Note: the PDK is modified. The flow below ran on IHP SG13G2 with a modified .lib file, in which the cells' delays, pin capacitances and power were randomly rescaled. The results are therefore not those of the original IHP SG13G2. The other PDK files (.lef, .gds, wire RC) are unchanged.

===== src/rtl/student_tlul_socket_1n.sv =====
// TL-UL type package and a 1-to-N address-decoding socket with in-order response
// tracking and an internal error responder for unmapped addresses.
package tlul_pkg;
  localparam logic [2:0] PutFullData    = 3'h0;
  localparam logic [2:0] PutPartialData = 3'h1;
  localparam logic [2:0] Get            = 3'h4;
  localparam logic [2:0] AccessAck      = 3'h0;
  localparam logic [2:0] AccessAckData  = 3'h1;

  typedef struct packed {
    logic        a_valid;
    logic [2:0]  a_opcode;
    logic [2:0]  a_param;
    logic [1:0]  a_size;
    logic [7:0]  a_source;
    logic [31:0] a_address;
    logic [3:0]  a_mask;
    logic [31:0] a_data;
    logic        d_ready;
  } tl_h2d_t;

  typedef struct packed {
    logic        d_valid;
    logic [2:0]  d_opcode;
    logic [2:0]  d_param;
    logic [1:0]  d_size;
    logic [7:0]  d_source;
    logic        d_sink;
    logic [31:0] d_data;
    logic        d_error;
    logic        a_ready;
  } tl_d2h_t;

  // Entry i sits at i*0x100; sliced down to NUM entries by the socket.
  localparam logic [15:0][31:0] DEFAULT_DEV_BASE = {
    32'h0F00, 32'h0E00, 32'h0D00, 32'h0C00, 32'h0B00, 32'h0A00, 32'h0900, 32'h0800,
    32'h0700, 32'h0600, 32'h0500, 32'h0400, 32'h0300, 32'h0200, 32'h0100, 32'h0000
  };
endpackage

module student_tlul_socket_1n
  import tlul_pkg::*;
#(
  parameter int unsigned NUM = 4,
  parameter int unsigned MAX_OUTSTANDING = 4,
  parameter logic [NUM-1:0][31:0] DEV_BASE = DEFAULT_DEV_BASE[NUM-1:0],
  parameter logic [NUM-1:0][31:0] DEV_MASK = {NUM{32'hFFFF_FF00}}
) (
  input  logic                clk_i,
  input  logic                rst_ni,
  input  tl_h2d_t             tl_host_i,
  output tl_d2h_t             tl_host_o,
  output tl_h2d_t [NUM-1:0]   tl_device_o,
  input  tl_d2h_t [NUM-1:0]   tl_device_i,
  output logic                busy_o,
  output logic [15:0]         err_cnt_o
);
  localparam int unsigned SW = $clog2(NUM + 1);
  localparam int unsigned CW = $clog2(MAX_OUTSTANDING + 1);
  localparam logic [SW-1:0] ERR = SW'(NUM);
  localparam logic [0:0] ST_IDLE = 1'b0;
  localparam logic [0:0] ST_RESP = 1'b1;

  logic [CW-1:0] cnt_reg;
  logic [SW-1:0] target_reg;
  logic [0:0]    resp_state_reg;
  logic [2:0]    resp_opcode_reg;
  logic [1:0]    resp_size_reg;
  logic [7:0]    resp_source_reg;
  logic [15:0]   err_cnt_reg;

  logic [NUM-1:0]    hit;
  logic [SW-1:0]     sel;
  logic              ok;
  logic              a_hs;
  logic              d_hs;
  logic              cnt_nz;
  logic [NUM:0]      slot_a_ready;
  tl_d2h_t [NUM:0]   slot_rsp;

  genvar gi;
  generate
    for (gi = 0; gi < NUM; gi++) begin : g_slot
      assign hit[gi]          = (tl_host_i.a_address & DEV_MASK[gi]) == DEV_BASE[gi];
      assign slot_a_ready[gi] = tl_device_i[gi].a_ready;
      assign slot_rsp[gi]     = tl_device_i[gi];
    end
  endgenerate

  // Slot NUM is the error responder, so host-side muxing needs no special case.
  assign slot_a_ready[NUM] = (resp_state_reg == ST_IDLE);
  always_comb begin
    slot_rsp[NUM]          = '0;
    slot_rsp[NUM].d_valid  = (resp_state_reg == ST_RESP);
    slot_rsp[NUM].d_opcode = (resp_opcode_reg == Get) ? AccessAckData : AccessAck;
    slot_rsp[NUM].d_size   = resp_size_reg;
    slot_rsp[NUM].d_source = resp_source_reg;
    slot_rsp[NUM].d_error  = 1'b1;
  end

  // Lowest index wins when windows overlap.
  always_comb begin
    sel = ERR;
    for (int i = int'(NUM) - 1; i >= 0; i--) begin
      if (hit[i]) sel = SW'(i);
    end
  end

  assign cnt_nz = (cnt_reg != '0);
  // Only one target may be in flight, which keeps responses ordered without a buffer.
  assign ok     = (cnt_reg < CW'(MAX_OUTSTANDING)) && (!cnt_nz || sel == target_reg);

  always_comb begin
    for (int i = 0; i < int'(NUM); i++) begin
      tl_device_o[i]         = tl_host_i;
      tl_device_o[i].a_valid = tl_host_i.a_valid & ok & (sel == SW'(i));
      tl_device_o[i].d_ready = tl_host_i.d_ready & (target_reg == SW'(i)) & cnt_nz;
    end
  end

  always_comb begin
    tl_host_o         = slot_rsp[target_reg];
    tl_host_o.d_valid = slot_rsp[target_reg].d_valid & cnt_nz;
    tl_host_o.a_ready = ok & slot_a_ready[sel];
  end

  assign a_hs      = tl_host_i.a_valid & tl_host_o.a_ready;
  assign d_hs      = tl_host_o.d_valid & tl_host_i.d_ready;
  assign busy_o    = cnt_nz;
  assign err_cnt_o = err_cnt_reg;

  always_ff @(posedge clk_i or negedge rst_ni) begin
    if (!rst_ni) begin
      cnt_reg    <= '0;
      target_reg <= '0;
    end else begin
      if (a_hs && !d_hs) cnt_reg <= cnt_reg + CW'(1);
      else if (!a_hs && d_hs) cnt_reg <= cnt_reg - CW'(1);
      if (a_hs) target_reg <= sel;
    end
  end

  always_ff @(posedge clk_i or negedge rst_ni) begin
    if (!rst_ni) begin
      resp_state_reg  <= ST_IDLE;
      resp_opcode_reg <= '0;
      resp_size_reg   <= '0;
      resp_source_reg <= '0;
      err_cnt_reg     <= '0;
    end else if (resp_state_reg == ST_IDLE) begin
      if (a_hs && sel == ERR) begin
        resp_state_reg  <= ST_RESP;
        resp_opcode_reg <= tl_host_i.a_opcode;
        resp_size_reg   <= tl_host_i.a_size;
        resp_source_reg <= tl_host_i.a_source;
        if (err_cnt_reg != 16'hFFFF) err_cnt_reg <= err_cnt_reg + 16'd1;
      end
    end else if (d_hs && target_reg == ERR) begin
      resp_state_reg <= ST_IDLE;
    end
  end
endmodule


===== config.mk =====
export PLATFORM = ihp-sg13g2
export DESIGN_NAME = student_tlul_socket_1n
export DESIGN_NICKNAME = d
export VERILOG_FILES = /design/src/rtl/student_tlul_socket_1n.sv
export SDC_FILE = /design/constraint.sdc
export NUM_CORES = 1
export LEC_CHECK = 0
export BUFFER_PORTS_ARGS = -buffer_cell sg13g2_buf_2
export CAP_MARGIN = 10
export CELL_PAD_IN_SITES_DETAIL_PLACEMENT = 2
export CELL_PAD_IN_SITES_GLOBAL_PLACEMENT = 2
export CORE_MARGIN = 20
export CORE_UTILIZATION = 15
export CTS_CLUSTER_DIAMETER = 80
export DETAILED_ROUTE_END_ITERATION = 6
export LIB_FILES = /design/modified/sg13g2_stdcell_typ_1p20V_25C.lib
export PLACE_DENSITY_LB_ADDON = 0.2
export SLEW_MARGIN = 0
export SYNTH_ARGS = -nofsm -noshare
export SYNTH_HDL_FRONTEND = slang
export SYNTH_SLANG_ARGS = --single-unit
export TNS_END_PERCENT = 50

===== constraint.sdc =====
create_clock -name clk_i -period 1.4 [get_ports clk_i]
set_input_delay 0.07 -clock clk_i [delete_from_list [all_inputs] [get_ports clk_i]]
set_output_delay 0.07 -clock clk_i [all_outputs]
set_load 0.02 [all_outputs]

===== ihp-sg13g2_excerpts/config.mk =====
# Some lines of ihp-sg13g2/config.mk
# A value set with ?= is a default, which the design's own settings replace.
export DONT_USE_CELLS += \
sg13g2_lgcp_1 \
sg13g2_sighold \
sg13g2_slgcp_1 \
sg13g2_dfrbp_2
export MIN_ROUTING_LAYER    ?= Metal2
export MAX_ROUTING_LAYER    ?= Metal5

===== ihp-sg13g2_excerpts/tech.lef =====
# Some lines of ihp-sg13g2/lef/sg13g2_tech.lef
LAYER Metal2
  TYPE ROUTING ;
  DIRECTION VERTICAL ;
  PITCH 0.48 ;
  WIDTH 0.20 ;
END Metal2
LAYER Metal3
  TYPE ROUTING ;
  DIRECTION HORIZONTAL ;
  PITCH 0.42 ;
  WIDTH 0.20 ;
END Metal3
LAYER Metal4
  TYPE ROUTING ;
  DIRECTION VERTICAL ;
  PITCH 0.48 ;
  WIDTH 0.20 ;
END Metal4
LAYER Metal5
  TYPE ROUTING ;
  DIRECTION HORIZONTAL ;
  PITCH 0.42 ;
  WIDTH 0.20 ;
END Metal5
# Some lines of ihp-sg13g2/lef/sg13g2_stdcell.lef
SITE CoreSite
  CLASS CORE ;
  SIZE 0.48 BY 3.78 ;
END CoreSite

===== ihp-sg13g2_excerpts/setRC.tcl =====
# Some lines of ihp-sg13g2/setRC.tcl
# kohm/um and pF/um, for estimates until the routed wires are extracted.
set_layer_rc -layer Metal2 -resistance 2.53519E-03 -capacitance 1.69121E-04
set_layer_rc -layer Metal3 -resistance 1.54329E-03 -capacitance 1.82832E-04
set_layer_rc -layer Metal4 -resistance 6.31424E-04 -capacitance 1.66454E-04
set_layer_rc -layer Metal5 -resistance 6.84051E-04 -capacitance 8.57431E-05
set_wire_rc -signal -resistance 2.07259E-03 -capacitance 1.73072E-04
set_wire_rc -clock -resistance 2.48603E-03 -capacitance 1.44812E-04

===== ihp-sg13g2_excerpts/modified/cells.lib =====
/* Modified .lib (not the original IHP SG13G2 values) */
/* An excerpt, not the whole library; the values are the modified ones that the flow read. Cells:
   for some kinds of gate, the type with the most instances after synthesis of the first run. Some
   cells of the worst setup path after layout of the first run are included. Some of that path's
   arcs have their delay table, with only the index points near the path's slews and loads. Where
   several tables fit an arc's edges, the slowest sets its delay; tables that set no delay on this
   path are left out. Further tables are examples, with their first few index points only. Other
   cells, attributes and tables are omitted. */
/* /design/modified/sg13g2_stdcell_typ_1p20V_25C.lib (modified) */
library (sg13g2_stdcell_typ_1p20V_25C) {
  delay_model : table_lookup;
  capacitive_load_unit (1,pf);
  leakage_power_unit : "1pW";
  time_unit : "1ns";
  voltage_unit : "1V";
  nom_voltage : 1.2;
  power_lut_template (POWER_7x7ds1) {
    variable_1 : input_transition_time;
    variable_2 : total_output_net_capacitance;
  }
  lu_table_template (TIMING_DELAY_7x7ds1) {
    variable_1 : input_net_transition;
    variable_2 : total_output_net_capacitance;
  }
  power_lut_template (passive_POWER_7x1ds1) {
    variable_1 : input_transition_time;
  }
  cell (sg13g2_a22oi_1) {
    area : 10.8486;
    cell_leakage_power : 115.258;
    pin (Y) {
      direction : "output";
      function : "!((A1*A2)+(B1*B2))";
      max_capacitance : 0.3;
      timing () {
        related_pin : "A1";
        timing_sense : negative_unate;
        timing_type : combinational;
        cell_rise (TIMING_DELAY_7x7ds1) {
          index_1 ("0.0186, 0.0966, 0.174");
          index_2 ("0.001, 0.0234, 0.039");
          values ( \
            "0.0584013, 0.200394, 0.2978", \
            "0.0885902, 0.236364, 0.334174", \
            "0.106543, 0.266305, 0.364989" \
          );
        }
      }
    }
    pin (A1) {
      direction : "input";
      capacitance : 0.00270014;
    }
    pin (A2) {
      direction : "input";
      capacitance : 0.00269325;
    }
    pin (B1) {
      direction : "input";
      capacitance : 0.00264295;
    }
    pin (B2) {
      direction : "input";
      capacitance : 0.00262339;
    }
  }
  cell (sg13g2_and2_1) {
    area : 9.072;
    cell_leakage_power : 122.473;
    pin (X) {
      direction : "output";
      function : "(A*B)";
      max_capacitance : 0.3;
      timing () {
        related_pin : "A";
        timing_sense : positive_unate;
        timing_type : combinational;
        cell_rise (TIMING_DELAY_7x7ds1) {
          index_1 ("0.0186, 0.0966");
          index_2 ("0.001, 0.0234, 0.039");
          values ( \
            "0.0603307, 0.122925, 0.162694", \
            "0.0896234, 0.153103, 0.192804" \
          );
        }
      }
    }
    pin (A) {
      direction : "input";
      capacitance : 0.00239001;
    }
    pin (B) {
      direction : "input";
      capacitance : 0.00238395;
    }
  }
  cell (sg13g2_buf_1) {
    area : 7.2576;
    cell_leakage_power : 80.5314;
    pin (X) {
      direction : "output";
      function : "A";
      max_capacitance : 0.3;
      internal_power () {
        related_pin : "A";
        rise_power (POWER_7x7ds1) {
          index_1 ("0.0186, 0.0966, 0.174");
          index_2 ("0.001, 0.0234");
          values ( \
            "0.00371437, 0.00398087", \
            "0.00353798, 0.00375642", \
            "0.00356268, 0.00372292" \
          );
        }
      }
    }
    pin (A) {
      direction : "input";
      capacitance : 0.00228602;
    }
  }
  cell (sg13g2_buf_8) {
    area : 23.5872;
    pin (X) {
      direction : "output";
      function : "A";
      max_capacitance : 2.4;
      timing () {
        related_pin : "A";
        timing_sense : positive_unate;
        timing_type : combinational;
        cell_fall (TIMING_DELAY_7x7ds1) {
          index_1 ("0.0186, 0.0966");
          index_2 ("0.001, 0.1872, 0.312");
          values ( \
            "0.078801, 0.16073, 0.205377", \
            "0.125247, 0.208689, 0.253411" \
          );
        }
      }
    }
    pin (A) {
      direction : "input";
      capacitance : 0.00865144;
    }
  }
  cell (sg13g2_dfrbpq_1) {
    area : 48.9888;
    cell_leakage_power : 428.833;
    pin (Q) {
      direction : "output";
      function : "IQ";
      max_capacitance : 0.3;
    }
    pin (CLK) {
      direction : "input";
      capacitance : 0.00288047;
      internal_power () {
        rise_power (passive_POWER_7x1ds1) {
          index_1 ("0.0186, 0.0966, 0.174");
          values ( \
            "0.00751182, 0.00724914, 0.00726709" \
          );
        }
      }
    }
    pin (D) {
      direction : "input";
      capacitance : 0.0014764;
    }
    pin (RESET_B) {
      direction : "input";
      capacitance : 0.00529013;
    }
    ff (IQ,IQN) {
      clear : "RESET_B'";
      clocked_on : "CLK";
      next_state : "D";
    }
  }
  cell (sg13g2_dfrbpq_2) {
    area : 50.8032;
    pin (Q) {
      direction : "output";
      function : "IQ";
      max_capacitance : 0.6;
      timing () {
        related_pin : "CLK";
        timing_sense : non_unate;
        timing_type : rising_edge;
        cell_fall (TIMING_DELAY_7x7ds1) {
          index_1 ("0.0186, 0.0966");
          index_2 ("0.001, 0.0468");
          values ( \
            "0.191815, 0.263544", \
            "0.235029, 0.306675" \
          );
        }
      }
    }
    pin (CLK) {
      direction : "input";
      capacitance : 0.00289022;
    }
    pin (D) {
      direction : "input";
      capacitance : 0.00148021;
    }
    pin (RESET_B) {
      direction : "input";
      capacitance : 0.00533595;
    }
    ff (IQ,IQN) {
      clear : "RESET_B'";
      clocked_on : "CLK";
      next_state : "D";
    }
  }
  cell (sg13g2_inv_1) {
    area : 5.4432;
    cell_leakage_power : 52.2927;
    pin (Y) {
      direction : "output";
      function : "!(A)";
      max_capacitance : 0.3;
      timing () {
        related_pin : "A";
        timing_sense : negative_unate;
        timing_type : combinational;
        cell_rise (TIMING_DELAY_7x7ds1) {
          index_1 ("0.0186, 0.0966, 0.174");
          index_2 ("0.001, 0.0234");
          values ( \
            "0.0170687, 0.0704644", \
            "0.0330617, 0.105725", \
            "0.0410512, 0.133655" \
          );
        }
      }
    }
    pin (A) {
      direction : "input";
      capacitance : 0.00321154;
    }
  }
  cell (sg13g2_mux2_2) {
    area : 19.9584;
    pin (X) {
      direction : "output";
      function : "(!S*A0)+(S*A1)";
      max_capacitance : 0.6;
      timing () {
        related_pin : "A1";
        timing_sense : positive_unate;
        timing_type : combinational;
        cell_fall (TIMING_DELAY_7x7ds1) {
          index_1 ("0.0966, 0.174");
          index_2 ("0.001, 0.0468");
          values ( \
            "0.198396, 0.315694", \
            "0.234982, 0.354957" \
          );
        }
      }
    }
    pin (A0) {
      direction : "input";
      capacitance : 0.00340966;
    }
    pin (A1) {
      direction : "input";
      capacitance : 0.00353658;
    }
    pin (S) {
      direction : "input";
      capacitance : 0.00620188;
    }
  }
  cell (sg13g2_mux4_1) {
    area : 38.1024;
    cell_leakage_power : 269.685;
    pin (X) {
      direction : "output";
      function : "(A0*(!S0*!S1))+(A1*(S0*!S1))+(A2*(!S0*S1))+(A3*(S0*S1))";
      max_capacitance : 0.3;
      internal_power () {
        related_pin : "S1";
        rise_power (POWER_7x7ds1) {
          index_1 ("0.0186, 0.0966, 0.174");
          index_2 ("0.001, 0.0234");
          values ( \
            "0.00394133, 0.00409991", \
            "0.00409683, 0.0042889", \
            "0.00424096, 0.00438624" \
          );
        }
      }
    }
    pin (A0) {
      direction : "input";
      capacitance : 0.00342235;
    }
    pin (A1) {
      direction : "input";
      capacitance : 0.00339448;
    }
    pin (A2) {
      direction : "input";
      capacitance : 0.00342069;
    }
    pin (A3) {
      direction : "input";
      capacitance : 0.00349666;
    }
    pin (S0) {
      direction : "input";
      capacitance : 0.010146;
    }
    pin (S1) {
      direction : "input";
      capacitance : 0.0061722;
    }
  }
  cell (sg13g2_nand4_1) {
    area : 10.8864;
    cell_leakage_power : 71.426;
    pin (Y) {
      direction : "output";
      function : "!(A*B*C*D)";
      max_capacitance : 0.3;
      timing () {
        related_pin : "A";
        timing_sense : negative_unate;
        timing_type : combinational;
        cell_rise (TIMING_DELAY_7x7ds1) {
          index_1 ("0.0186, 0.0966, 0.174");
          index_2 ("0.001, 0.0234, 0.039");
          values ( \
            "0.0234388, 0.0780471, 0.115231", \
            "0.0451718, 0.115238, 0.153544", \
            "0.0559616, 0.144896, 0.187475" \
          );
        }
      }
    }
    pin (A) {
      direction : "input";
      capacitance : 0.00292845;
    }
    pin (B) {
      direction : "input";
      capacitance : 0.00307055;
    }
    pin (C) {
      direction : "input";
      capacitance : 0.00308965;
    }
    pin (D) {
      direction : "input";
      capacitance : 0.00305933;
    }
  }
  cell (sg13g2_nor2_1) {
    area : 7.2576;
    cell_leakage_power : 61.3634;
    pin (Y) {
      direction : "output";
      function : "!(A+B)";
      max_capacitance : 0.3;
    }
    pin (A) {
      direction : "input";
      capacitance : 0.00291905;
    }
    pin (B) {
      direction : "input";
      capacitance : 0.0028023;
    }
  }
  cell (sg13g2_nor3_2) {
    area : 16.3296;
    pin (Y) {
      direction : "output";
      function : "!(A+B+C)";
      max_capacitance : 0.6;
      timing () {
        related_pin : "B";
        timing_sense : negative_unate;
        timing_type : combinational;
        cell_rise (TIMING_DELAY_7x7ds1) {
          index_1 ("0.0186, 0.0966");
          index_2 ("0.001, 0.0468");
          values ( \
            "0.0718142, 0.299028", \
            "0.0990604, 0.331322" \
          );
        }
      }
    }
    pin (A) {
      direction : "input";
      capacitance : 0.0055293;
    }
    pin (B) {
      direction : "input";
      capacitance : 0.00552173;
    }
    pin (C) {
      direction : "input";
      capacitance : 0.00534898;
    }
  }
  cell (sg13g2_o21ai_1) {
    area : 9.072;
    cell_leakage_power : 63.32;
    pin (Y) {
      direction : "output";
      function : "!((A1+A2)*B1)";
      max_capacitance : 0.3;
      timing () {
        related_pin : "A1";
        timing_sense : negative_unate;
        timing_type : combinational;
        cell_fall (TIMING_DELAY_7x7ds1) {
          index_1 ("0.0966, 0.174, 0.3294");
          index_2 ("0.001, 0.0234");
          values ( \
            "0.101033, 0.243646", \
            "0.124043, 0.284691", \
            "0.153829, 0.351278" \
          );
        }
      }
    }
    pin (A1) {
      direction : "input";
      capacitance : 0.00333783;
    }
    pin (A2) {
      direction : "input";
      capacitance : 0.00330719;
    }
    pin (B1) {
      direction : "input";
      capacitance : 0.00317753;
    }
  }
  cell (sg13g2_or2_1) {
    area : 9.072;
    cell_leakage_power : 50.5538;
    pin (X) {
      direction : "output";
      function : "(A+B)";
      max_capacitance : 0.3;
      timing () {
        related_pin : "A";
        timing_sense : positive_unate;
        timing_type : combinational;
        cell_rise (TIMING_DELAY_7x7ds1) {
          index_1 ("0.0186, 0.0966");
          index_2 ("0.001, 0.0234");
          values ( \
            "0.0417114, 0.0905323", \
            "0.0692125, 0.118421" \
          );
        }
      }
    }
    pin (A) {
      direction : "input";
      capacitance : 0.00286375;
    }
    pin (B) {
      direction : "input";
      capacitance : 0.00266466;
    }
  }
  cell (sg13g2_xnor2_1) {
    area : 14.5152;
    cell_leakage_power : 118.808;
    pin (Y) {
      direction : "output";
      function : "!(A^B)";
      max_capacitance : 0.3;
    }
    pin (A) {
      direction : "input";
      capacitance : 0.00668993;
    }
    pin (B) {
      direction : "input";
      capacitance : 0.00605509;
    }
  }
  cell (sg13g2_xor2_1) {
    area : 14.5152;
    pin (X) {
      direction : "output";
      function : "(A^B)";
      max_capacitance : 0.3;
      timing () {
        related_pin : "B";
        timing_sense : positive_unate;
        timing_type : combinational;
        when : "!A";
        cell_fall (TIMING_DELAY_7x7ds1) {
          index_1 ("0.0186, 0.0966");
          index_2 ("0.001, 0.0234");
          values ( \
            "0.0688198, 0.120595", \
            "0.0953513, 0.148354" \
          );
        }
      }
    }
    pin (A) {
      direction : "input";
      capacitance : 0.00683687;
    }
    pin (B) {
      direction : "input";
      capacitance : 0.00611138;
    }
  }
}

The following results are with the modified .lib, not the original.
# Word-level counts from Yosys, hierarchy flattened
# Index checks and enable logic that the tools add are counted.
# totals
output_inout_bits	413
inputBits	296
word_cells	75
reg_bits	36
# classes
mux	14
eq_ne	14
reduce_logical	16
add_sub_neg	3
magnitude_cmp	3
bitwise_logic	18
# ops
operator	n
binary-select mux 52 bit (select 3 bit)	1
two-way mux 52 bit	1
equality test 24 x 2 -> 1 bit (second input constant)	2
zero test 32 bit	1
equality test 24 x 1 -> 1 bit (second input constant)	1
two-way mux 3 bit	6
bitwise AND 1 bit	17
adder 16 x 1 -> 16 bit (second input constant)	1
!= test 16 bit (second input constant)	1
equality test 3 x 2 -> 1 bit (second input constant)	4
equality test 3 bit (second input constant)	3
< comparator 3 x 4 -> 1 bit (second input constant)	2
equality test 3 x 1 -> 1 bit (second input constant)	2
zero test 3 bit	2
logical AND 1 bit	5
two-way mux 1 bit	5
adder 3 x 1 -> 3 bit (second input constant)	1
binary-select mux 1 bit (select 3 bit)	1
equality test 3 bit	1
zero test 1 bit	3
< comparator 3 bit (second input constant)	1
AND reduction 3 bit	1
nonzero test 3 bit	1
subtractor 3 x 1 -> 3 bit (second input constant)	1
other kinds (4)	4

# Logic depth before layout (Yosys ltp)
# Gate-level depths: netlist of the first run.
# depth
ltp_word	14
depth_mapped	8
depth_no_buf	6

# Worst setup path before layout of the first run
# Ideal clock, no wire load.
# synth_path
path_type	flip-flop to output port
start	reg target_reg[0]
end	out tl_host_o[30] (netlist name)
path_slack_ps	59
t_arrival_ps	1271
path_stages_with_launch	6
n_path_buf	3
cell_sequence	dfrbpq_1 -> buf_8 -> buf_4 -> buf_2 -> mux4_1 -> and2_1
# synth_rtl
element	line_no	rtl
start, declared	65	logic [SW-1:0] target_reg;
start signal, assigned	139	if (a_hs) target_reg <= sel;
end, declared	52	output tl_d2h_t tl_host_o,

# Use of the excerpt's cells after synthesis of the first run
# synth_cell_usage
cell_type	n	total_area_um2
buf_1	343	2489.4
mux4_1	50	1905.1
and2_1	44	399.2
dfrbpq_1	36	1763.6
inv_1	20	108.9
xnor2_1	13	188.7
a22oi_1	13	141.0
buf_8	7	165.1
nand4_1	7	76.2
nor2_1	7	50.8
xor2_1	6	87.1
o21ai_1	5	45.4
nor3_2	4	65.3
or2_1	3	27.2
mux2_2	1	20.0
types not in the excerpt (20)	84	1092.3
all cells	643	8625.2

# Cell delays on the worst setup path of the routed design of the first run
# With extracted wires. A load is pins plus wire; the timer also models wire resistance, so a delay can differ from the table's value at that load.
# layout_path_start
path_type	flip-flop to output port
launch_clock_arrival_ns	0.2195
# layout_path_arcs
cell_type	arc	edges	input_wire_delay_ns	input_slew_ns	output_load_pF	arc_delay_ns
dfrbpq_2	CLK->Q	rise->fall	0.0000	0.0360	0.0239	0.2371
buf_8	A->X	fall->fall	0.0004	0.0565	0.0117	0.1061
xor2_1	B->X	fall->fall	0.0002	0.0266	0.0062	0.0835
nor3_2	B->Y	fall->rise	0.0000	0.0517	0.0091	0.1239
o21ai_1	A1->Y	rise->fall	0.0001	0.1050	0.0103	0.1637
mux2_2	A1->X	fall->fall	0.0002	0.1150	0.0074	0.2235
buf_2	A->X	fall->fall	0.0000	0.0583	0.0076	0.1105
nor2_2	B->Y	fall->rise	0.0001	0.0324	0.0095	0.0684
buf_8	A->X	rise->rise	0.0001	0.0650	0.0345	0.1141
# layout_capture
t_arrival_ns	1.4526
required_time_ns	1.3300
path_slack_ns	-0.1226

The following results are with the modified .lib, not the original.
==> summary by stage, run 1 <==
Run status
The flow ran to the end, but the final reports show violations. The final reports fail on negative setup slack.

Floorplanning
The core region area is between 50000 and 60000 sq um. The tap cell count is 0. The starting density of the core is 15.4%. The floorplan has 62 rows.

The die covers 78300 sq um. During I/O placement, the number of pins put on the boundary was 709. Measured along the y axis, the die boundary spans 280 um. The floorplan step set the die width to 280 um.

Placed design
The number of I/O port buffers is 473. Routability-driven placement finished with a final weighted congestion of approximately 0.55. Once detailed placement completed, the half-perimeter wirelength came to 37400 um.

Power
VDD sags by at most 3.22 mV. The power density relative to cell area is 401 nW/um^2. For this design the static power due to leakage is 2270 nW.

Yosys
For this run, the number of Yosys warnings is 1. Counting every net in the synthesized netlist gives ~940. The total standard cell area after synthesis is 8630 sq um. The sequential element share of the synthesized area is 20.4%. The cell count after synthesis is 643. The number of register bits inferred by synthesis is 36. The count of different cell masters after synthesis is 35. The leading register cell type out of synthesis is dfrbpq_1. A synthesized cell averages 13.4 sq um.

STA
Setup repair after global routing could not meet its margin everywhere. The final count of pins violating max slew is 0. In the finished design, the share of the clock period the worst path needs comes to 109%. The total count of hold-check failures in the final report was 0.

For the finished layout, the period the worst path requires is 1.52 ns. Setup violations remaining at the end of the flow were counted as 42. For the pin with the worst max-slew slack, the measured transition is 0.331 ns.

The number of max-fanout violations in the final report is 0. Static timing analysis puts the maximum clock frequency at 0.657 GHz. On the final layout, the worst hold slack is 0.133 ns. The setup clock skew after layout is 0.00233 ns. In the post-route analysis, the smallest setup slack over all paths is -0.123 ns. The headroom to the max-slew limit is 86.8%.

Global routing
The global-route wire length before repair is 52600 um. The number of antenna violations at the first check in global routing came to 0. For this run the aggregate overflow at the end of global routing stands at 0. The pin count of the biggest net entering global routing is 9. Across every metal layer, demand over resource in global routing totals around 6.3%. The number of global-route vias before repair is ~5500.

Routing
The first detailed-routing pass ran for 4 iterations. The highest metal layer used by the detailed router is Metal4. The residual antenna-violating net count after detailed routing is 0.

The first routing iteration left 216 violations. The Metal3 wirelength from detailed routing is 18500 um. The routed length on Metal4 is 768 um.

The routed length on Metal2 is 21800 um. The count of vias placed by the detailed router is between 4000 and 5000. Dividing the detail-routed via count by the number of cells gives 5.43.

Dividing the detail-routed wire length by the instance count gives 46.8 um. In the routed design, unresolved DRC markers number 0. Summed over all layers, the routed wires come to 41000 um.

Finish
0 antenna diodes ended up in the layout. The post-layout utilization of the core is about 23%. Leaving out fill and tap cells, the most frequent cell in the layout is buf_2. The register with the most flip-flops in the layout has 16 of them.

Relative to the synthesized area, the layout overhead comes to 49.1%. After the last flow step, the layout net total stands at 1170. The fill cell instance count of the final layout is slightly above 4000. Of the cells placed in the final design, the portion with a size suffix greater than 1 is about 65%. In the layout the commonest cells are buf_2, buf_8, buf_1.

Clock network
The clock slew seen by the registers of the worst setup and hold paths is ~0.04 ns. The clock latency of the later-clocked register in the worst-skew pair is between 0.2 and 0.25 ns. The clock sink count is 36. The longest clock path from root to sink contains 2 buffers. The cell at the root of the clock tree is buf_8. The number of levels in the clock H-tree is 3. TritonCTS built the clock tree. Hold repair after CTS inserted 0 buffers. Buffers inserted during clock tree synthesis total 9.

Critical path
Data arrives at the worst endpoint at about 1.5 ns. The worst-path maximum fanout is 3. The worst setup path is captured at an output pin. The worst setup path is launched from a flop. The data required time of the critical path is 1.33 ns. The type of the setup path with the least slack is flop to output pin.

Min path
The path class of the lowest-slack min-delay path is primary input to asynchronous set/reset pin.

Flow run
The max-cap check violation count is 0.
[cells by family after synthesis]
family / count (synthesis) / share of synthesized area [%]
DFF: 36 / 20.4
and+or+nand+nor: 109 / 13.1
muxes: 71 / 26.5
buffers and inverters: 383 / 33.7
AOI/OAI and AO/OA: 25 / 3.11
xor gates and xnor gates: 19 / 3.20
[worst paths after layout]
path | start | to | slack, ns | depth (start not counted)
max | target_reg[1]$_DFFE_PN0P_ | tl_host_o[0] | -0.12 | 8
min | rst_ni | resp_opcode_reg[2]$_DFFE_PN0P_ | 0.13 | 1
max reg2reg | target_reg[1]$_DFFE_PN0P_ | target_reg[1]$_DFFE_PN0P_ | -0.10 | 8
min reg2reg | err_cnt_o[7]$_DFFE_PN0P_ | err_cnt_o[7]$_DFFE_PN0P_ | 0.33 | 1
max in group asynchronous | rst_ni | err_cnt_o[13]$_DFFE_PN0P_ | 0.83 | 2
min in group clk_i | tl_host_i[11] | tl_device_o[97] | 0.14 | 0
[power by group]
| group | internal [mW] | switching [mW] | total, mW |
|---|---|---|---|
| sequential | 1.27 | 0.148 | 1.42 |
| clock | 0.311 | 0.306 | 0.619 |
| combinational | 1.30 | 1.82 | 3.12 |
| total | 2.88 | 2.28 | 5.16 |
[final cells by class]
class / count / area [sq um] / share of cell area, %
timing repair buffer: 583 / 6690 / 52.0
multi-input combinational: 224 / 4060 / 31.6
sequential: 36 / 1770 / 13.8
clock buffer: 9 / 212 / 1.65
inverter: 20 / 109 / 0.846
clock inverter: 4 / 21.8 / 0.169
[metrics by stage]
step	instances	TNS, ns	instance area [sq um]	worst slack, ns	power (mW)
6_report	876	-2.06	12900	-0.123	5.16
5_1_grt	876	-8.28	12900	-0.239	5.56
4_1_cts	868	-2.95	12300	-0.162	5.09
3_5_place_dp	847	-4.88	11200	-0.211	4.09
3_3_place_gp	847	-3.34	11200	-0.172	4.09
2_1_floorplan	643	0	8630	0.0593	3.05
[worst max-delay path, cell delays in order (launching register included)]
cell      delay [ns]
dfrbpq_2        0.24
buf_8           0.11
xor2_1          0.08
nor3_2          0.12
o21ai_1         0.16
mux2_2          0.22
buf_2           0.11
nor2_2          0.07
buf_8           0.11
[what timing repair did]
item	4_1_cts	5_1_grt
pin swaps	13	21
endpoints found under the setup margin	64	88
hold endpoints to repair	0	0
resized for setup	89	50
setup buffers	9	11
[layer usage]
| metal | up-vias | global-route usage (%) |
|---|---|---|
| Metal5 | - | 0 |
| Metal4 | 0 | 0.281 |
| Metal3 | 91 | 10.5 |
| Metal2 | 2291 | 15.1 |
| Metal1 | 2378 | - |
[Yosys cell counts (all sizes together) (7+ instances only)]
| cell type | count | area [sq um] |
|---|---|---|
| buf | 363 | 2790 |
| mux4 | 50 | 1910 |
| and2 | 44 | 399 |
| dfrbpq | 36 | 1760 |
| mux2 | 21 | 383 |
| inv | 20 | 109 |
| a22oi | 13 | 141 |
| xnor2 | 13 | 189 |
| nor4 | 11 | 185 |
| nor3 | 10 | 120 |
| nor2 | 8 | 61.7 |
| nand2 | 7 | 50.8 |
| nand3 | 7 | 63.5 |
| nand4 | 7 | 76.2 |
Power figures use the tool's default switching activity.
==> run 2: changes to the inputs <==
--- a/config.mk
+++ b/config.mk
@@ -11,9 +11,11 @@
 export CELL_PAD_IN_SITES_GLOBAL_PLACEMENT = 2
 export CORE_MARGIN = 20
 export CORE_UTILIZATION = 15
+export CTS_BUF_LIST = sg13g2_buf_4
 export CTS_CLUSTER_DIAMETER = 80
 export DETAILED_ROUTE_END_ITERATION = 6
 export LIB_FILES = /design/modified/sg13g2_stdcell_typ_1p20V_25C.lib
+export MAX_ROUTING_LAYER = Metal4
 export PLACE_DENSITY_LB_ADDON = 0.2
 export SLEW_MARGIN = 0
 export SYNTH_ARGS = -nofsm -noshare
The following results are with the modified .lib, not the original.
==> run 2 against run 1 <==
The run still ends with negative setup slack unresolved. Register-to-register slack got worse by 0.04 ns. Maximum frequency decreased by 3.9%. Sequential share of layout area increased by 0.080 points. First-iteration DRC count decreased by 23%. Global-route usage increased by 2.4 points. Worst setup slack got worse by 0.062 ns. Critical path depth unchanged. Via count decreased by 0.25%. Flip-flop and latch count unchanged. Wire length decreased by 0.21%. Critical endpoint unchanged. Largest cell class unchanged. Highest routed layer unchanged.
==> summary by stage, run 2 (synthesized netlist as in run 1, its figures left out) <==
Critical path
The worst register-to-register path ends at cnt_reg[1]$_DFFE_PN0P_. The worst setup path is captured at an output pin. The slowest stage of the critical path is the dfrbpq_2 cell. The worst register-to-register path begins at target_reg[0]$_DFFE_PN0P_. The data required time of the critical path is 1.33 ns (about the same). The internal reg-to-reg setup slack came to -0.14 ns (-0.04 ns). The most repeated library cell on the critical path is buf_8. The number of cell instances on the worst register-to-register path is 10 (+2). The startpoint type of the worst setup path is a flop. The critical path is of the flop to output pin type.

The cell family contributing the most delay on the critical path is buffers and inverters. The worst-path maximum fanout is 3 (unchanged). The endpoint arrival time on the critical path was 1.51 ns (+0.06 ns). The number of buffer and inverter instances along the worst setup path is 3 (unchanged). Traced cell by cell, the critical path runs through buf_8, xor2_1, nor3_2, o21ai_1, mux2_2, buf_2, nor2_2, buf_8. The maximum cell stage delay along the critical path is 0.25 ns (about the same).

Finish
The diode insertion count for antenna repair is 0 (unchanged). The post-layout utilization of the core came to 22.8% (-0.13 points). The number of flip-flops under the largest register name is 16 (unchanged). The most frequent standard cell in the layout excluding fill and tap cells is buf_2. The fraction of layout cells with a size suffix above 1 is 65.3% (+0.15 points). Leaving out fill and tap cells, the most frequent cells in the layout are buf_2, buf_8, buf_1.

Compared with the post-synthesis result, the final layout area differs by 48.2%. The number of nets in the final layout was 1168 (-0.17%).

Placed design
The post-placement worst setup slack is -0.211 ns (unchanged). The HPWL after detailed placement is 37400 um (unchanged). The number of I/O port buffers came to 473 (unchanged). The global placer's final weighted congestion came to 0.689 (+25%).

STA
The fmax is 0.631 GHz (-3.9%). The number of max-fanout violations in the final report is 0 (unchanged). The final count of pins violating max slew is 0 (unchanged).

The setup-violating endpoint count in the final report came to 62 (+48%). The headroom to the max-slew limit is 87.0% (+0.16 points). The post-layout worst setup margin is -0.185 ns (-0.0624 ns). The setup clock skew after layout was 0.00533 ns (+0.00300 ns).

Setup repair after global routing could not meet its margin everywhere. The measured slew at the worst slew-check pin is 0.327 ns (-0.00403 ns). The minimum clock period after layout is 1.58 ns (+0.0624 ns).

The share of the clock period used by the worst path is 113% (+4.5 points). The worst hold margin came to 0.0678 ns (-0.0655 ns). The total count of hold-check failures in the final report came to 0 (unchanged).

Routing
The residual antenna-violating net count after detailed routing is 0 (unchanged). The detailed-route DRC error count came to 0 (unchanged). The count of vias placed by the detailed router is 4748 (-0.25%). The number of optimization iterations in the first detailed-route pass is 4 (unchanged). The total length of routed wires is 40900 um (-0.21%). The DRC marker count from the first detailed-route iteration is 166 (-23%). The average wire length per cell after detail routing is 46.8 um (about the same). The number of vias per cell after detailed routing was 5.43 (about the same).

Power
The internal power contribution came to 2.74 mW (-5.0%). The maximum VDD drop is 4.04 mV (+26%). The leakage component of the power is 2280 nW (+0.10%). The sequential share of power is 28.6% (+1.1 points). The net switching share of the total power came to 44.9% (+0.75 points).

The power density relative to cell area is 389 nW/um^2 (-3.2%). The combinational share of power is 62.8% (+2.3 points). The power spent charging and discharging nets was 2.23 mW (-2.1%).

The share of power burned in the clock network is 8.6% (-3.4 points).

Flow run
The max-cap check violation count is 0 (unchanged).

Clock network
The clock sink count is 36 (unchanged). The number of levels in the clock H-tree came to 3 (unchanged). The clock slew seen by the registers of the worst setup and hold paths is 0.06 ns (+0.02 ns). The number of buffers added by the clock tree synthesis step is 9 (unchanged). The number of buffers on the longest clock path is 2 (unchanged).

The cell at the root of the clock tree is buf_4. TritonCTS built the clock tree. The clock latency of the later-clocked register in the worst-skew pair is 0.29 ns (+0.07 ns). The hold buffer count at CTS is 0 (unchanged).

Global routing
The number of global-route vias before repair was 5469 (+0.29%). The Metal2 demand-to-capacity share in global routing is 15.1% (about the same). The Metal4 global-route usage is 0.281% (unchanged).

The peak-usage layer in the global routing report is Metal2. The pin count of the biggest net entering global routing is 9 (unchanged). The overall track demand over capacity in global routing is 8.72% (+2.4 points). The Metal3 usage in global routing is 10.4% (-0.079 points). The global-route wire length before repair is 52400 um (-0.33%). The remaining global-route overflow is 0 (unchanged).

The number of antenna violations at the first check in global routing was 0 (unchanged).

Min path
The tightest min-delay check is of the primary input to asynchronous set/reset pin type.

Floorplanning
The die boundary width is 280 um (unchanged). The starting density of the core is 15.4% (unchanged). The die outline height is 280 um (unchanged). The number of rows created at floorplan is 62 (unchanged). The tap cell count came to 0 (unchanged).

The die area is 78300 sq um (unchanged). The number of top-level pins is 709 (unchanged). The core region area is 56100 sq um (unchanged).

Run status
The run finished, with violations left. The final reports fail on negative setup slack.
-- run 2: cell types whose count changed in the layout (fill, tap and decap cells not counted), sizes merged --
cell and change:
buf -2
-- run 2: how the worst max path moves through the flow --
stage,startpoint,to,slack (ns),cells after the start
after floorplan,target_reg[0]$_DFFE_PN0P_,tl_host_o[30],0.06,5
after global placement,tl_host_i[64],cnt_reg[0]$_DFFE_PN0P_,-0.17,9
after detailed placement,tl_host_i[64],cnt_reg[0]$_DFFE_PN0P_,-0.21,9
after CTS,target_reg[0]$_DFFE_PN0P_,tl_host_o[48],-0.24,6
after global routing,target_reg[1]$_DFFE_PN0P_,tl_host_o[0],-0.33,8
final,target_reg[1]$_DFFE_PN0P_,tl_host_o[0],-0.18,8
-- run 2: layer usage --
metal	wire length (um)	share of wire, %	vias up
Metal1	-	-	2375
Metal2	21900	53	2294
Metal3	18500	45	79
Metal4	563	1.4	0
Metal5	0	0	-
-- run 2: worst reg2reg max path: stages (launching register included) --
cell and delay [ns]:
dfrbpq_2 0.26, buf_8 0.13, buf_2 0.10, buf_8 0.10, nor2b_1 0.08, a22oi_1 0.16
buf_1 0.15, a21oi_2 0.12, nor3_2 0.12, a22oi_1 0.12, xnor2_1 0.09
-- run 2: repair_timing --
action	CTS	global route
gates cloned	0	0
resized for setup	89	48
pin swaps	11	21
setup buffers	6	9
setup endpoints to repair	68	66
-- run 2: area by class of cell --
cell class,count,area [sq um]
Sequential cell,36,1770
Clock buffer,9,131
Clock inverter,4,21.8
Inverter,20,109
Multi-Input combinational cell,224,4060
Fill cell,4100,43300
Timing Repair Buffer,581,6700
-- run 2: power by group through the flow --
stage / registers, mW / clock network (mW) / logic, mW
after floorplan: 1.46 / 0 / 1.58
after global placement: 1.44 / 0 / 2.66
after detailed placement: 1.43 / 0 / 2.66
after CTS: 1.42 / 0.460 / 3.02
after global routing: 1.46 / 0.499 / 3.41
final: 1.42 / 0.427 / 3.12
-- run 2: metrics by stage --
stage | TNS, ns | cells | power (mW) | cell area, sq um
after floorplan | 0 | 643 | 3.05 | 8630
after detailed placement | -4.88 | 847 | 4.09 | 11200
after CTS | -7.54 | 865 | 4.91 | 12200
after global routing | -13.16 | 874 | 5.36 | 12800
after global placement | -3.34 | 847 | 4.09 | 11200
final | -5.88 | 874 | 4.97 | 12800
==> run 3: changes to the inputs <==
--- a/config.mk
+++ b/config.mk
@@ -7,10 +7,10 @@
 export LEC_CHECK = 0
 export BUFFER_PORTS_ARGS = -buffer_cell sg13g2_buf_2
 export CAP_MARGIN = 10
-export CELL_PAD_IN_SITES_DETAIL_PLACEMENT = 2
-export CELL_PAD_IN_SITES_GLOBAL_PLACEMENT = 2
+export CELL_PAD_IN_SITES_DETAIL_PLACEMENT = 1
+export CELL_PAD_IN_SITES_GLOBAL_PLACEMENT = 1
 export CORE_MARGIN = 20
-export CORE_UTILIZATION = 15
+export CORE_UTILIZATION = 20
 export CTS_BUF_LIST = sg13g2_buf_4
 export CTS_CLUSTER_DIAMETER = 80
 export DETAILED_ROUTE_END_ITERATION = 6
The following results are with the modified .lib, not the original.
==> run 3 against run 2 <==
Clock power is 4% lower. Clock skew rose by 0.0039 ns. Worst hold slack worse by 0.0026 ns. Wire length down 4.3%. Final cell count increased by 3.5%. First-iteration DRC count increased by 1.8%. The flow still finishes with violations (negative setup slack). Maximum frequency rose by 1.5%.
==> summary by stage, run 3 (synthesized netlist as in run 1, its figures left out) <==
STA
The measured slew at the worst slew-check pin is 0.285 ns (-0.0426 ns). The setup TNS after final layout is -6.52 ns (-0.644 ns). The setup clock skew after layout came to 0.00922 ns (+0.00389 ns). The minimum clock period after layout was 1.56 ns (-0.0234 ns). The final count of pins violating max slew is 0 (unchanged). The headroom to the max-slew limit is 88.7% (+1.7 points). The fmax is 0.640 GHz (+1.5%). The total count of hold-check failures in the final report is 0 (unchanged). The share of the clock period used by the worst path came to 112% (-1.7 points).

The post-layout worst setup margin is -0.162 ns (+0.0234 ns). The setup-violating endpoint count in the final report is 73 (+18%). Setup repair after global routing could not meet its margin everywhere. The number of max-fanout violations in the final report came to 0 (unchanged).

Finish
The most frequent standard cell in the layout excluding fill and tap cells is buf_2. The area used by sequential logic in the layout is 1770 sq um (unchanged). The number of flip-flops under the largest register name is 16 (unchanged).

The count of non-filler cells in the finished layout is 905 (+3.5%). The final instance area came to 13000 sq um (+1.5%). The diode insertion count for antenna repair is 0 (unchanged).

The post-layout utilization of the core is 30.7% (+7.9 points). The multi-input logic area is 4060 sq um (about the same). The fraction of layout cells with a size suffix above 1 was 64.4% (-0.91 points). The library cells used most frequently in the layout, excluding fill and tap cells, are buf_2, buf_1, buf_8. The number of nets in the final layout is 1199 (+2.7%). The area growth from synthesis to layout is 50.4%. The fill cell instance count of the final layout is 3099 (-24%).

Routing
The number of vias per cell after detailed routing was 5.40 (-0.60%). The number of optimization iterations in the first detailed-route pass is 4 (unchanged). The total length of routed wires is 39200 um (-4.3%). The detailed-route DRC error count is 0 (unchanged). The average wire length per cell after detail routing is 43.3 um (-7.6%). The residual antenna-violating net count after detailed routing is 0 (unchanged). The count of vias placed by the detailed router is 4887 (+2.9%). The DRC marker count from the first detailed-route iteration was 169 (+1.8%).

Global routing
The number of antenna violations at the first check in global routing is 0 (unchanged). The global-route wire length before repair came to 51700 um (-1.4%). The number of global-route vias before repair is 5400 (-1.3%).

The overall track demand over capacity in global routing is 11.0% (+2.3 points). The remaining global-route overflow is 0 (unchanged). The pin count of the biggest net entering global routing came to 9 (unchanged).

Critical path
The worst-path maximum fanout was 4 (+1). The critical path starts at target_reg[0]$_DFFE_PN0P_. The data required time of the critical path was 1.33 ns (about the same). The internal reg-to-reg setup slack is -0.11 ns (+0.03 ns). The type of the setup path with the least slack is flop to output pin. The worst setup path is launched from a flop. The startpoint of the lowest-slack register-to-register path is target_reg[1]$_DFFE_PN0P_. The endpoint arrival time on the critical path came to 1.49 ns (-0.02 ns). The capturing element type of the critical path is an output pin.

Placed design
The post-placement worst setup slack came to -0.159 ns (+0.0519 ns). The HPWL after detailed placement was 35500 um (-5.1%). The total instance count after detailed placement is 862 (+1.8%).

The number of I/O port buffers is 473 (unchanged). The instance area after placement is 11300 sq um (+0.88%). The global placer's final weighted congestion is 0.835 (+21%).

Clock network
In this run the clock root is driven by a buf_4. The CTS tree is done. The number of levels in the clock H-tree was 3 (unchanged).

The clock sink count is 36 (unchanged). The number of buffers on the longest clock path came to 2 (unchanged). The clock latency of the later-clocked register in the worst-skew pair is 0.29 ns (about the same).

The clock slew seen by the registers of the worst setup and hold paths was 0.06 ns (about the same). The number of buffers added by the clock tree synthesis step is 9 (unchanged). The hold buffer count at CTS was 0 (unchanged).

Power
The leakage component of the power was 1520 nW (-33%). The power density relative to cell area came to 376 nW/um^2 (-3.4%). The maximum VDD drop came to 4.03 mV (-0.11%).

Run status
The flow ran to the end, but the final reports show violations. The final reports fail on negative setup slack.

Floorplanning
The starting density of the core is 20.4% (+5.0 points). The die boundary width is 248 um (-11%). The tap cell count was 0 (unchanged).

The die area came to 61300 sq um (-22%). The number of rows created at floorplan was 54 (-13%). The die outline height was 248 um (-11%).

The number of top-level pins came to 709 (unchanged). The core region area is 42300 sq um (-25%).

Min path
In this run the worst hold path is classified as primary input to asynchronous set/reset pin.

Flow run
The max-cap check violation count is 0 (unchanged).
-- run 3: changes by cell type in the layout (fill, tap and decap cells not counted), moves of 2 or more --
| cell | previous run | this run |
|---|---|---|
| inv_1 | 24 | 22 |
| and2_2 | 1 | 5 |
| buf_8 | 66 | 61 |
| buf_16 | 13 | 15 |
| buf_2 | 431 | 451 |
| buf_1 | 54 | 78 |
| and2_1 | 43 | 39 |
| buf_4 | 26 | 16 |
-- run 3: final cells by class --
class                   instances  share of cell area [%]
multi-input cells             224                    31.3
clock buffers                   9                    1.01
repair buffers                612                    53.0
flip-flops and latches         36                    13.6
clock inverters                 4                   0.168
inverters                      20                   0.895
-- run 3: stage by stage --
step	hold WS (ns)	total power, mW
global route	0.0467	5.25
detailed placement	0.140	4.05
global placement	0.140	4.05
finish	0.0652	4.87
floorplan	0.182	3.05
CTS	0.0603	4.73
-- run 3: timing repair --
| item | CTS | global route |
|---|---|---|
| hold endpoints to repair | 0 | 0 |
| setup endpoints to repair | 66 | 88 |
| setup buffers | 14 | 16 |
| pin swaps | 15 | 25 |
| resized for setup | 87 | 50 |
-- run 3: power breakdown --
group / internal, mW / switching [mW]
sequential: 1.27 / 0.138
clock: 0.158 / 0.250
combinational: 1.26 / 1.79
-- run 3: critical path: stages (launching register included) --
cell      delay (ns)
dfrbpq_2        0.25
xor2_1          0.10
nor3_2          0.14
buf_1           0.13
o21ai_1         0.08
mux2_2          0.20
buf_2           0.11
nor2_2          0.07
buf_8           0.11
-- run 3: path summary, 6_finish.rpt --
path / endpoint / cells past startpoint
hold / removal: resp_opcode_reg[0]$_DFFE_PN0P_ / 1
hold reg to reg: err_cnt_o[13]$_DFFE_PN0P_ / 1
max in group asynchronous: resp_source_reg[0]$_DFFE_PN0P_ / 3
min in group clk_i: resp_opcode_reg[2]$_DFFE_PN0P_ / 2
setup / recovery: tl_host_o[0] / 8
setup reg to reg: err_cnt_o[14]$_DFFE_PN0P_ / 8
-- run 3: per-layer routing --
metal / GRT usage, % / wire (um) / share of wire, %
Metal2: 20.4 / 22100 / 56
Metal3: 11.9 / 16300 / 42
Metal4: 0.406 / 729 / 1.9
Metal5: - / 0 / 0
